## config.mk

```make
export PLATFORM = ihp-sg13g2
export DESIGN_NAME = serial_mag_comparator
export DESIGN_NICKNAME = d
export VERILOG_FILES = /design/src/rtl/serial_mag_comparator.sv
export SDC_FILE = /design/constraint.sdc
export NUM_CORES = 1
export LEC_CHECK = 0
export BUFFER_PORTS_ARGS = -buffer_cell sg13g2_buf_2
export CORE_MARGIN = 22
export CORE_UTILIZATION = 62
export CTS_BUF_LIST = sg13g2_buf_4
export DETAILED_ROUTE_END_ITERATION = 8
export GPL_ROUTABILITY_DRIVEN = 0
export PLACE_DENSITY = 0.92
export SYNTH_ARGS = -nofsm -noshare
export SYNTH_HDL_FRONTEND = slang
export SYNTH_SLANG_ARGS = --single-unit
```

## constraint.sdc

```tcl
create_clock -name clk -period 1.48 [get_ports clk]
set_input_delay 0.296 -clock clk [delete_from_list [all_inputs] [get_ports clk]]
set_output_delay 0.296 -clock clk [all_outputs]
set_load 0.005 [all_outputs]
```

## src/rtl/serial_mag_comparator.sv

```systemverilog
// Bit-serial MSB-first magnitude comparator: captures A/B on start, resolves one bit per clock,
// and reports registered lt/gt/eq with a one-cycle done pulse.
module serial_mag_comparator #(
  parameter int WIDTH      = 8,
  parameter bit EARLY_EXIT = 1'b1
) (
  input  logic                         clk,
  input  logic                         rst,
  input  logic                         start,
  input  logic [WIDTH-1:0]             a,
  input  logic [WIDTH-1:0]             b,
  output logic                         busy,
  output logic                         done,
  output logic                         lt,
  output logic                         gt,
  output logic                         eq,
  output logic [$clog2(WIDTH+1)-1:0]   cycles
);

  localparam int CW = $clog2(WIDTH + 1);
  localparam logic [CW-1:0] ONE = CW'(1);

  typedef enum logic [1:0] {IDLE, COMPARE, DONE} state_t;

  state_t          state_q, state_d;
  logic [WIDTH-1:0] sa_q, sa_d, sb_q, sb_d;
  logic [CW-1:0]   cnt_q, cnt_d, cycles_q, cycles_d;
  logic            busy_q, busy_d, done_q, done_d;
  logic            lt_q, lt_d, gt_q, gt_d, eq_q, eq_d;
  logic            bit_l, bit_g, bit_e;

  // Same L/G/E relation as the 1-bit comparator, applied to the current MSBs.
  assign bit_l = ~sa_q[WIDTH-1] &  sb_q[WIDTH-1];
  assign bit_g =  sa_q[WIDTH-1] & ~sb_q[WIDTH-1];
  assign bit_e = ~(sa_q[WIDTH-1] ^ sb_q[WIDTH-1]);

  always_comb begin
    state_d  = state_q;
    sa_d     = sa_q;
    sb_d     = sb_q;
    cnt_d    = cnt_q;
    cycles_d = cycles_q;
    busy_d   = busy_q;
    done_d   = done_q;
    lt_d     = lt_q;
    gt_d     = gt_q;
    eq_d     = eq_q;
    case (state_q)
      IDLE: begin
        if (start) begin
          sa_d     = a;
          sb_d     = b;
          cnt_d    = CW'(WIDTH);
          cycles_d = '0;
          lt_d     = 1'b0;
          gt_d     = 1'b0;
          eq_d     = 1'b0;
          busy_d   = 1'b1;
          state_d  = COMPARE;
        end
      end
      COMPARE: begin
        cycles_d = cycles_q + ONE;
        if (EARLY_EXIT && !bit_e) begin
          lt_d    = bit_l;
          gt_d    = bit_g;
          eq_d    = 1'b0;
          done_d  = 1'b1;
          busy_d  = 1'b0;
          state_d = DONE;
        end else begin
          sa_d  = sa_q << 1;
          sb_d  = sb_q << 1;
          cnt_d = cnt_q - ONE;
          // First difference wins; later bits never overwrite it.
          if (!lt_q && !gt_q) begin
            lt_d = bit_l;
            gt_d = bit_g;
          end
          if (cnt_q == ONE) begin
            eq_d    = ~(lt_d | gt_d);
            done_d  = 1'b1;
            busy_d  = 1'b0;
            state_d = DONE;
          end
        end
      end
      DONE: begin
        done_d  = 1'b0;
        state_d = IDLE;
      end
      default: state_d = IDLE;
    endcase
  end

  always_ff @(posedge clk) begin
    if (rst) begin
      state_q  <= IDLE;
      sa_q     <= '0;
      sb_q     <= '0;
      cnt_q    <= '0;
      cycles_q <= '0;
      busy_q   <= 1'b0;
      done_q   <= 1'b0;
      lt_q     <= 1'b0;
      gt_q     <= 1'b0;
      eq_q     <= 1'b0;
    end else begin
      state_q  <= state_d;
      sa_q     <= sa_d;
      sb_q     <= sb_d;
      cnt_q    <= cnt_d;
      cycles_q <= cycles_d;
      busy_q   <= busy_d;
      done_q   <= done_d;
      lt_q     <= lt_d;
      gt_q     <= gt_d;
      eq_q     <= eq_d;
    end
  end

  assign busy   = busy_q;
  assign done   = done_q;
  assign lt     = lt_q;
  assign gt     = gt_q;
  assign eq     = eq_q;
  assign cycles = cycles_q;

endmodule

```

**Word-level counts from Yosys, hierarchy flattened**

Index checks and enable logic that the tools add are counted.

- Register bits after elaboration: 31
- Input bits: 19
- Output and inout port bits: 9
- Logic and storage cells: 72

- Add/subtract/negate cells: 2
- Equality and inequality tests: 6
- Mux-type cells: 36
- Bitwise operators: 7
- Reduce and logical (&&, ||, !) cells: 11

Operators by type and width:

| cell | number |
|---|---|
| $mux 8 | 4 |
| $pmux 8 s2 | 2 |
| $mux 1 | 16 |
| $pmux 4 s2 | 2 |
| $mux 4 | 3 |
| $pmux 1 s2 | 5 |
| $mux 2 | 3 |
| $reduce_and 2->1 | 3 |
| $reduce_and 3->1 | 2 |
| $add 4x1->4 const B | 1 |
| $eq 4x1->1 const B | 1 |
| $ne 2x2->1 const B | 2 |
| $pmux 2 s2 | 1 |
| $reduce_bool 2->1 | 2 |
| $sub 4x1->4 const B | 1 |
| $ne 3x3->1 const B | 1 |
| $not 1->1 | 3 |
| $and 1x1->1 | 2 |
| $eq 2x1->1 const B | 1 |
| $eq 2x2->1 const B | 1 |
| $logic_not 1->1 | 2 |
| $logic_not 2->1 | 1 |
| $logic_and 1x1->1 | 1 |
| $or 1x1->1 | 1 |
| $xor 1x1->1 | 1 |

**Depth between registers and ports, before layout**

Gate-level depths: netlist (run 1).

- Depth in word-level cells: 10
- Mapped depth: 7
- Mapped depth without buffers: 4

**Worst setup path after synthesis (run 1)**

No wires, ideal clock.

- Path type: reg-to-reg
- From: register state_q[0]
- To: register sa_q[6]
- Data arrival time: 822 ps
- Data required time: 1355 ps
- Setup slack: 533 ps
- Cell stages (with the launch flop): 8
- Buffers on the path: 3
- Period minus slack after synthesis: 947 ps
- Cells stage by stage: dfrbpq_1 buf_8 nor2b_2 a22oi_1 buf_4 buf_8 nand2b_1 a21oi_2

- Longest elaborated chain between the ends: 3

Ends and longest elaborated chain:

| what | RTL line | text |
|---|---|---|
| from (decl) | 25 | `state_t state_q, state_d;` |
| from (signal assigned) | 109 | `state_q <= state_d;` |
| $eq 2x1->1 or $logic_not 2->1 (tied branches) | 48 | `case (state_q)` |
| $ne 2x2->1 (no line) or $reduce_bool 2->1 (tied branches) | n/a |  |
| $reduce_and 3->1 (no line) | n/a |  |
| to (signal assigned) | 99 | `sa_q <= '0;` |
| to (signal assigned) | 110 | `sa_q <= sa_d;` |
| to (decl) | 26 | `logic [WIDTH-1:0] sa_q, sa_d, sb_q, sb_d;` |

Several ways; a longest one is shown, not always the timed one.
A chain may end at the register's enable or synchronous reset.

**Final worst setup path (run 1)**

- From: register state_q[0]
- To: register sa_q[3]

The elaborated chain is that of the path after synthesis.

==> results by group, run 1 <==
CTS
  – H-tree depth: 3
  – Master cell of the clock root buffer: sg13g2_buf_4
  – Number of buffers between clock root and the deepest sink: 2
  – Clock Sinks: 31
  – CTS tree: built
  – Setup bufs post-CTS: 0
  – Number of instances resized during post-cts repair: 0
  – Number of CTS-inserted buffers: 9
  – Clock slew seen by the registers of the worst setup and hold paths: approximately 0.04 ns
  – Later-pin clock latency in the skew report: around 0.22 ns
  – Hold buffer count at CTS: 0

Run status
  – Outcome: finished, final reports clean

Setup path
  – Arrival time worst endpoint: roughly 1.3 ns
  – Crit-path slowest cell: sg13g2_dfrbpq_1
  – Slowest cell delay on critical path: ~0.21 ns
  – Max FO, Critical Path: 8
  – Crit start category: register
  – Cell mode on critical path: sg13g2_buf_1
  – Category of the worst setup path capture point: register
  – Data required time at the worst endpoint: about 1.6 ns
  – CP cell instances: buf_1 -> nor2_1 -> a22oi_1 -> buf_2 -> buf_1 -> nand2_1 -> a21oi_1
  – Type of the setup path with the least slack: register to register

Die
  – N_taps: 0
  – Floorplan Core Area: between 0.004 and 0.005 sq mm
  – Die area: around 0.013 sq mm
  – Die width: between 100 and 150 um
  – Starting density of the core: between 60% and 70%
  – Number of rows in the core area: 18
  – I/O pins: 28
  – Die Height: 114 um

STA
  – Final critical-path required period: about 1.3 ns
  – Unrepaired setup endpoints after global routing: false
  – Largest clock skew in the final design: 0.00489 ns
  – Crit share post-route: between 80% and 90%
  – Setup TNS Final: 0 ns
  – Maximum operating frequency: roughly 800 MHz
  – Pins over their fanout limit: 0
  – Count of final hold-check violations: 0
  – Transition time at the pin with the least slew margin: 0.344 ns
  – Setup ws final: between 0.2 and 0.25 ns
  – Relative slew margins: between 80 and 90%
  – Finish-stage setup viols: 0
  – Number of max-slew violations in the final report: 0

Synthesis
  – Area fraction in compound gates after synthesis: a little over an eighth
  – Post-synth top cells: sg13g2_dfrbpq_1, sg13g2_a21oi_1, sg13g2_nand2b_1
  – Synth top area share: roughly 50%
  – Number of warnings reported in the yosys synthesis log: 1
  – Syn Area/Cell: 17.2 sq um
  – Biggest area contributors in the synthesized netlist: sg13g2_dfrbpq_1, sg13g2_mux2_1, sg13g2_a21oi_1
  – Proportion of synthesized area in mux cells: roughly a tenth
  – Netlist cell types: 26
  – Post-synth design cell area: 0.00304 sq mm
  – Seq cells post-synth: 31
  – Post-synthesis share of cell area spent on xor and xnor gates: less than 1%
  – Top FF cell, synth: sg13g2_dfrbpq_1
  – Dominant combinational cell family by area after synthesis: simple AND/OR/NAND/NOR gates
  – Cell taking the most area after synthesis: sg13g2_dfrbpq_1
  – Register area share after synthesis: 50.0%
  – Cell count after synthesis: about 180
  – Library cell with the highest instance count after synthesis: sg13g2_dfrbpq_1
  – Area share of and/or/nand/nor cells after synthesis: between 20% and 30%

Place
  – Pre-CTS WS: ~0.25 ns
  – Placed instance area: 0.00344 sq mm
  – Port-buffer cells: 27
  – Cell total after placement: approximately 240
  – Detailed-placement wirelength estimate: between 3 and 4 mm

Final layout
  – Nets@finish: ~270
  – Area Overhead vs Synth: 17.7%
  – Antenna diodes: 0
  – Share of cells above drive strength 1: 16.6%
  – Design Area, Final: roughly 0.0036 sq mm
  – Post-route insts no fill: roughly 250
  – Number of inserted filler cells in the final layout: 223

Drt
  – Via total after detailed routing: between 1000 and 1500
  – First-iteration detailed-routing DRC count: 58
  – Residual DRC: 0
  – Post-DRT Antenna Nets: 0
  – First-pass DRT Iterations: 4
  – Total routed wirelength: ~5 mm
  – Vias per cell: 5.24
  – Post-detailed-route wirelength per cell: 20.0 um

Global routing
  – Total GRT Usage: under 10%
  – Via count of the first global-routing pass: 1322
  – Global route total overflow: 0
  – Number of antenna violations at the first check in global routing: 0
  – Pin count of the biggest net entering global routing: 9
  – First-pass GRT wire length: about 8 mm

Flow run
  – Max-Cap Viols: 0

Worst hold path
  – Worst Hold Class: input pin to register

Power and ir drop
  – Total Power Consumption: about 2 mW
  – Power density relative to cell area: 562 mW/mm^2
  – Peak VDD IR: 6200 uV
  – Leakage power: 89.6 nW
layer usage:
metal   routed length [um]  track usage [%]
Metal2                2650             15.0
Metal3                2200             9.34
Metal4                  78                0
Metal5                   0                0
final cells by class:
type	instances	area (sq um)	share of cell area (%)
flip-flops and latches	31	1520	42.5
inverters	4	21.8	0.609
clock inverters	1	5.44	0.152
repair buffers	42	357	10.0
multi-input cells	129	1310	36.8
tie cells	31	225	6.30
clock buffers	9	131	3.66
worst max-delay path: cells and delay by family (launching register included):
family          cells  cell delay, ns
buf+inv             3            0.47
flops               1            0.21
simple gates        2            0.15
compound gates      2            0.29
cell families after synthesis:
logic type,after synthesis
simple gates,72
compound gates,40
buf+inv,15
xor+xnor,1
other cells,1
mux,16
flops,31
report_power, final:
group | total [mW] | switching (mW) | internal (mW)
sequential | 1.28 | 0.0392 | 1.24
combinational | 0.312 | 0.155 | 0.157
clock | 0.412 | 0.189 | 0.224
metrics by stage:
step	util, %	hold slack, ns
floorplan	-	0.273
global route	75.4	0.243
CTS	75.4	0.250
global placement	72.6	0.283
finish	75.4	0.260
detailed placement	72.6	0.287
cells in the final DEF (no fill, tap or decap), types with 6 or more instances in the layout:
cell and count:
sg13g2_dfrbpq_1 31, sg13g2_tiehi 31, sg13g2_buf_2 29, sg13g2_a21oi_1 23
sg13g2_nand2b_1 22, sg13g2_nand2_1 21, sg13g2_mux2_1 16, sg13g2_nor2_1 14
sg13g2_buf_1 13, sg13g2_buf_4 9, sg13g2_a22oi_1 6, sg13g2_o21ai_1 6
worst paths after layout:
kind	from	endpoint	slack [ns]	cells after the start
worst min-delay path	rst	gt$_SDFFE_PP0P_	0.26	2
worst max-delay path	state_q[0]$_SDFFE_PP0P_	sa_q[3]$_SDFFE_PP0P_	0.22	7
worst min register to register	sa_q[5]$_SDFFE_PP0P_	sa_q[5]$_SDFFE_PP0P_	0.30	2
worst max register to register	state_q[0]$_SDFFE_PP0P_	sa_q[3]$_SDFFE_PP0P_	0.22	7
registers in the layout, summed over array words and instances (netlist names):
signal,flops
done,1
sb_q,8
cycles,4
state_q,2
lt,1
sa_q,8
busy,1
gt,1
eq,1
cnt_q,4
(Power assumes the default switching activity.)
==> run 2: changes to the inputs <==
--- a/config.mk
+++ b/config.mk
@@ -7,11 +7,11 @@
 export LEC_CHECK = 0
 export BUFFER_PORTS_ARGS = -buffer_cell sg13g2_buf_2
 export CORE_MARGIN = 22
-export CORE_UTILIZATION = 62
+export CORE_UTILIZATION = 52
 export CTS_BUF_LIST = sg13g2_buf_4
 export DETAILED_ROUTE_END_ITERATION = 8
 export GPL_ROUTABILITY_DRIVEN = 0
-export PLACE_DENSITY = 0.92
+export PLACE_DENSITY = 0.82
 export SYNTH_ARGS = -nofsm -noshare
 export SYNTH_HDL_FRONTEND = slang
 export SYNTH_SLANG_ARGS = --single-unit
==> constraint.sdc (replaced) <==
create_clock -name clk -period 1.1 [get_ports clk]
set_input_delay 0.22 -clock clk [delete_from_list [all_inputs] [get_ports clk]]
set_output_delay 0.22 -clock clk [all_outputs]
set_load 0.005 [all_outputs]
==> run 2 against run 1 <==
Net effect: non-clock buffer count up 6; power up 36%; worst hold slack worse by 0.099 ns; core utilization down 12 points.
==> results by group, run 2 (synthesized netlist as in run 1, its figures left out) <==
Final layout
  – Nets@finish: 273 (+2.2%)
  – Largest registers: sa_q x8, sb_q x8
  – Top library cells by usage in the layout, fill and taps aside: sg13g2_buf_2, sg13g2_dfrbpq_1, sg13g2_tiehi
  – Antenna diodes: 0 (unchanged)
  – Post-route core utilization: 63.0% (-12 points)
  – Leading cell type in the layout, fill and taps excluded: sg13g2_buf_2
  – Share of cells above drive strength 1: 18.6% (+2.0 points)
  – Area Overhead vs Synth: 19.7%

CTS
  – Hold buffer count at CTS: 0 (unchanged)
  – Clock slew seen by the registers of the worst setup and hold paths: 0.04 ns (about the same)
  – Master cell of the clock root buffer: sg13g2_buf_4
  – Number of CTS-inserted buffers: 9 (unchanged)
  – CTS tree: built
  – Number of buffers between clock root and the deepest sink: 2 (unchanged)
  – H-tree depth: 3 (unchanged)
  – Later-pin clock latency in the skew report: 0.23 ns (about the same)
  – Clock Sinks: 31 (unchanged)

Global routing
  – Global route total overflow: 0 (unchanged)
  – Via count of the first global-routing pass: 1380 (+4.4%)
  – First-pass GRT wire length: 8.15 mm (+0.36%)
  – Total GRT Usage: 5.34% (-0.55 points)
  – Pin count of the biggest net entering global routing: 9 (unchanged)
  – Number of antenna violations at the first check in global routing: 0 (unchanged)

Drt
  – First-pass DRT Iterations: 4 (unchanged)
  – Highest Signal Layer: Metal4
  – First-iteration detailed-routing DRC count: 55 (-5.2%)
  – Total length of routed Metal3 wires: 2.29 mm (+3.9%)
  – Residual DRC: 0 (unchanged)
  – WL Metal4: 50 um (-36%)
  – Via total after detailed routing: 1288 (-0.54%)
  – Post-detailed-route wirelength per cell: 20.3 um (+1.7%)
  – Vias per cell: 5.09 (-2.9%)
  – Total routed wirelength: 5.14 mm (+4.2%)
  – Post-DRT Antenna Nets: 0 (unchanged)
  – Sum of routed wire segments on Metal2: 2.80 mm (+5.5%)

STA
  – Setup TNS Final: 0 ns (unchanged)
  – Crit share post-route: 90.5% (+5.7 points)
  – Largest clock skew in the final design: 0.00127 ns (-0.00362 ns)
  – Final critical-path required period: 0.995 ns (-0.260 ns)
  – Number of max-slew violations in the final report: 0 (unchanged)
  – Transition time at the pin with the least slew margin: 0.165 ns (-0.179 ns)
  – Pins over their fanout limit: 0 (unchanged)
  – Relative slew margins: 93.4% (+7.1 points)
  – Count of final hold-check violations: 0 (unchanged)
  – Finish-stage setup viols: 0 (unchanged)
  – Hold slack final: 0.161 ns (-0.0988 ns)
  – Unrepaired setup endpoints after global routing: false
  – Maximum operating frequency: 1000 MHz (+26%)

Place
  – Detailed-placement wirelength estimate: 3.91 mm (+2.1%)
  – Port-buffer cells: 27 (unchanged)

Die
  – Starting density of the core: 52.6% (-11 points)
  – N_taps: 0 (unchanged)
  – Die area: 0.0145 sq mm (+12%)
  – I/O pins: 28 (unchanged)
  – Number of rows in the core area: 20 (+2)
  – Die width: 120 um (+5.6%)
  – Die Height: 120 um (+5.6%)
  – Floorplan Core Area: 0.00577 sq mm (+22%)

Power and ir drop
  – Gate power share: 16.3% (+0.8 points)
  – Total Power Consumption: 2.74 mW (+36%)
  – Share of total power consumed by net switching: 19.4% (+0.37 points)
  – Power share of the sequential group: 63.0% (-0.9 points)
  – Internal power contribution: 2.20 mW (+36%)
  – Peak VDD IR: 12200 uV (+97%)
  – Leakage power: 151 nW (+68%)
  – Clock network fraction of total power: 20.7% (about the same)
  – Psw: 532 uW (+39%)
  – Power density relative to cell area: 753 mW/mm^2 (+34%)

Setup path
  – Crit start category: register
  – Number of cells on the worst reg-to-reg path: 5 (-2)
  – Crit-path slowest cell: sg13g2_dfrbpq_1
  – Data required time at the worst endpoint: 1.19 ns (-0.37 ns)
  – CP cell instances: nor2b_2 -> buf_2 -> and2_1 -> nand2_1 -> a221oi_1
  – Type of the setup path with the least slack: register to register
  – Arrival time worst endpoint: 1.08 ns (-0.26 ns)
  – Max FO, Critical Path: 7 (-1)
  – Category of the worst setup path capture point: register
  – Slowest cell delay on critical path: 0.23 ns (+0.02 ns)

Run status
  – Outcome: finished, final reports clean

Worst hold path
  – Worst hold path stage count: 2 (unchanged)
  – Worst Hold Class: input pin to register

Flow run
  – Max-Cap Viols: 0 (unchanged)
## run 2: cell count changes in the layout (fill, tap and decap cells not counted)
cell | previous run | this run
sg13g2_buf_2 | 29 | 34
sg13g2_buf_4 | 9 | 10
## run 2: routing by layer
metal,GRT usage (%),vias up
Metal5,0,-
Metal1,-,743
Metal2,14.0,535
Metal4,0,0
Metal3,8.14,10
## run 2: final timing paths
path	startpoint	endpoint	slack, ns
setup / recovery	state_q[0]$_SDFFE_PP0P_	busy$_SDFFE_PP0P_	0.10
hold / removal	rst	cycles[0]$_SDFFE_PP0P_	0.16
setup reg to reg	state_q[0]$_SDFFE_PP0P_	busy$_SDFFE_PP0P_	0.10
hold reg to reg	sa_q[3]$_SDFFE_PP0P_	sa_q[3]$_SDFFE_PP0P_	0.29
## run 2: critical path: cells and delay by family (launching register included)
kind / cells / cell delay (ns)
AOI/OAI and AO/OA: 1 / 0.15
buffers and inverters: 1 / 0.13
DFF: 1 / 0.23
and+or+nand+nor: 3 / 0.35
## run 2: cell type report
type / count / area [sq um]
inverters: 4 / 21.8
multi-input cells: 129 / 1310
fillers: 309 / 2140
repair buffers: 48 / 417
clock buffers: 9 / 131
clock inverters: 1 / 5.44
tie cells: 31 / 225
flip-flops and latches: 31 / 1520
## run 2: repair_timing
| action | 4_1_cts | 5_1_grt |
|---|---|---|
| setup endpoints to repair | 0 | 14 |
| gates resized for setup | 0 | 1 |
| setup buffers | 0 | 2 |
## run 2: stage by stage
stage | std cells | cell area, sq um | setup slack [ns]
after CTS | 251 | 3610 | 0.0548
final | 253 | 3630 | 0.105
after detailed placement | 241 | 3480 | 0.0736
after global placement | 241 | 3480 | 0.0891
after global routing | 253 | 3630 | 0.0240
after floorplan | 206 | 3250 | 0.153
## run 2: power by group through the flow
| stage | clock network [mW] | registers (mW) | logic [mW] |
|---|---|---|---|
| final | 0.568 | 1.72 | 0.446 |
| after global routing | 0.629 | 1.73 | 0.493 |
| after CTS | 0.581 | 1.72 | 0.437 |
| after detailed placement | 0 | 1.74 | 0.434 |
| after global placement | 0 | 1.74 | 0.425 |
| after floorplan | 0 | 1.72 | 0.372 |
==> run 3: changes to the inputs <==
--- a/config.mk
+++ b/config.mk
@@ -5,7 +5,7 @@
 export SDC_FILE = /design/constraint.sdc
 export NUM_CORES = 1
 export LEC_CHECK = 0
-export BUFFER_PORTS_ARGS = -buffer_cell sg13g2_buf_2
+export BUFFER_PORTS_ARGS = -buffer_cell sg13g2_buf_1
 export CORE_MARGIN = 22
 export CORE_UTILIZATION = 52
 export CTS_BUF_LIST = sg13g2_buf_4
==> constraint.sdc (replaced) <==
create_clock -name clk -period 1.1 [get_ports clk]
set_input_delay 0.055 -clock clk [delete_from_list [all_inputs] [get_ports clk]]
set_output_delay 0.055 -clock clk [all_outputs]
set_load 0.005 [all_outputs]
==> run 3 against run 2 <==
Net effect: die area did not move; highest routed layer unchanged; register-to-register slack got worse by 0.03 ns; worst setup slack got worse by 0.035 ns; cell count rose by 0.40%; sequential share of layout area rose by 0.42 points; largest cell class unchanged; global-route usage rose by 0.14 points; non-clock buffer count rose by 1; power fell by 0.29%.
==> results by group, run 3 (synthesized netlist as in run 1, its figures left out) <==
STA
  – Relative slew margins: 93.7% (+0.22 points)
  – Maximum operating frequency: 971 MHz (-3.4%)
  – Largest clock skew in the final design: 0.00409 ns (+0.00283 ns)
  – Pins over their fanout limit: 0 (unchanged)
  – Unrepaired setup endpoints after global routing: false
  – Crit share post-route: 93.7% (+3.2 points)
  – Transition time at the pin with the least slew margin: 0.159 ns (-0.00558 ns)
  – Hold slack final: 0.0279 ns (-0.134 ns)
  – Count of final hold-check violations: 0 (unchanged)
  – Setup TNS Final: 0 ns (unchanged)
  – Final critical-path required period: 1.03 ns (+0.0347 ns)
  – Finish-stage setup viols: 0 (unchanged)
  – Number of max-slew violations in the final report: 0 (unchanged)

Final layout
  – Nets@finish: 274 (+0.37%)
  – Antenna diodes: 0 (unchanged)
  – Top library cells by usage in the layout, fill and taps aside: sg13g2_buf_1, sg13g2_dfrbpq_1, sg13g2_tiehi
  – Share of cells above drive strength 1: 7.09% (-11 points)
  – Area Overhead vs Synth: 18.5%
  – Largest registers: sa_q x8, sb_q x8
  – Leading cell type in the layout, fill and taps excluded: sg13g2_buf_1

Worst hold path
  – Worst Hold Class: input pin to register

Global routing
  – GR Metal2 Demand/Resource: 13.7% (-0.30 points)
  – Metal4 usage in global routing: 0% (unchanged)
  – First-pass GRT wire length: 8.30 mm (+1.9%)
  – Global route total overflow: 0 (unchanged)
  – Metal3 usage: 8.84% (+0.70 points)
  – Pin count of the biggest net entering global routing: 9 (unchanged)
  – Number of antenna violations at the first check in global routing: 0 (unchanged)
  – Layer with the highest usage: Metal2
  – Via count of the first global-routing pass: 1389 (+0.65%)
  – Total GRT Usage: 5.48% (+0.14 points)

Setup path
  – Category of the worst setup path capture point: register
  – Data required time at the worst endpoint: 1.20 ns (about the same)
  – Type of the setup path with the least slack: register to register
  – Crit start category: register
  – Arrival time worst endpoint: 1.13 ns (+0.05 ns)
  – Max FO, Critical Path: 7 (unchanged)

Die
  – Starting density of the core: 52.6% (unchanged)
  – Die Height: 120 um (unchanged)
  – Number of rows in the core area: 20 (unchanged)
  – Die area: 0.0145 sq mm (unchanged)
  – Die width: 120 um (unchanged)
  – I/O pins: 28 (unchanged)
  – N_taps: 0 (unchanged)
  – Floorplan Core Area: 0.00577 sq mm (unchanged)

Drt
  – Sum of routed wire segments on Metal2: 2.67 mm (-4.6%)
  – First-pass DRT Iterations: 4 (unchanged)
  – Total length of routed Metal3 wires: 2.29 mm (-0.13%)
  – Total routed wirelength: 5.05 mm (-1.7%)
  – Vias per cell: 5.19 (+1.9%)
  – Post-DRT Antenna Nets: 0 (unchanged)
  – Post-detailed-route wirelength per cell: 19.9 um (-2.1%)
  – First-iteration detailed-routing DRC count: 41 (-25%)
  – Via total after detailed routing: 1318 (+2.3%)
  – WL Metal4: 94 um (+88%)
  – Residual DRC: 0 (unchanged)

Power and ir drop
  – Power density relative to cell area: 759 mW/mm^2 (+0.72%)
  – Peak VDD IR: 9750 uV (-20%)
  – Leakage power: 147 nW (-2.2%)

CTS
  – Number of CTS-inserted buffers: 9 (unchanged)
  – Number of buffers between clock root and the deepest sink: 2 (unchanged)
  – Clock slew seen by the registers of the worst setup and hold paths: 0.04 ns (about the same)
  – Master cell of the clock root buffer: sg13g2_buf_4
  – H-tree depth: 3 (unchanged)
  – Hold buffer count at CTS: 0 (unchanged)
  – CTS tree: built
  – Clock Sinks: 31 (unchanged)
  – Later-pin clock latency in the skew report: 0.22 ns (about the same)

Flow run
  – Max-Cap Viols: 0 (unchanged)

Place
  – Port-buffer cells: 27 (unchanged)
  – Detailed-placement wirelength estimate: 3.97 mm (+1.5%)

Run status
  – Outcome: finished, final reports clean
## run 3: cell types whose count changed in the layout (fill, tap and decap cells not counted), sizes merged
cell | previous run | this run
buf | 57 | 58
## run 3: power breakdown
group          total (mW)  internal [mW]  switching [mW]
clock               0.562          0.301           0.261
combinational       0.444          0.228           0.216
sequential           1.72           1.67          0.0505
## run 3: worst paths after layout
kind	start	to	slack, ns	cells after the start
worst max-delay path	state_q[0]$_SDFFE_PP0P_	cnt_q[2]$_SDFFE_PP0P_	0.07	6
worst min-delay path	a[0]	sa_q[0]$_SDFFE_PP0P_	0.03	3
worst max register to register	state_q[0]$_SDFFE_PP0P_	cnt_q[2]$_SDFFE_PP0P_	0.07	6
worst min register to register	sb_q[6]$_SDFFE_PP0P_	sb_q[6]$_SDFFE_PP0P_	0.30	2
## run 3: what timing repair did
action	4_1_cts	5_1_grt
gates resized for setup	0	2
setup buffers	0	3
setup endpoints to repair	0	14
## run 3: area by class of cell
| class | instances | area, sq um |
|---|---|---|
| Fill cell | 324 | 2170 |
| Sequential cell | 31 | 1520 |
| Multi-Input combinational cell | 129 | 1310 |
| Timing Repair Buffer | 49 | 381 |
| Tie cell | 31 | 225 |
| Clock buffer | 9 | 131 |
| Inverter | 4 | 21.8 |
| Clock inverter | 1 | 5.44 |
## run 3: layer usage
metal | part of all wire, % | up-vias
Metal3 | 45 | 21
Metal1 | - | 746
Metal2 | 53 | 551
Metal5 | 0 | -
Metal4 | 1.9 | 0
## run 3: stage by stage
step	total power [mW]	area [sq um]	instances	setup WS, ns	util, %
after floorplan	2.10	3250	206	0.153	-
after global placement	2.16	3430	241	0.0737	59.5
after detailed placement	2.17	3430	241	0.0396	59.5
after CTS	2.74	3570	251	0.0197	61.9
after global routing	2.86	3600	254	0.00480	62.3
final	2.73	3600	254	0.0698	62.3
## run 3: worst max-delay path, cell delays in order (launching register included)
cell	delay, ns
sg13g2_dfrbpq_1	0.22
sg13g2_nor2b_2	0.13
sg13g2_buf_1	0.16
sg13g2_nand3_1	0.18
sg13g2_buf_1	0.11
sg13g2_nand3_1	0.04
sg13g2_a21oi_1	0.06
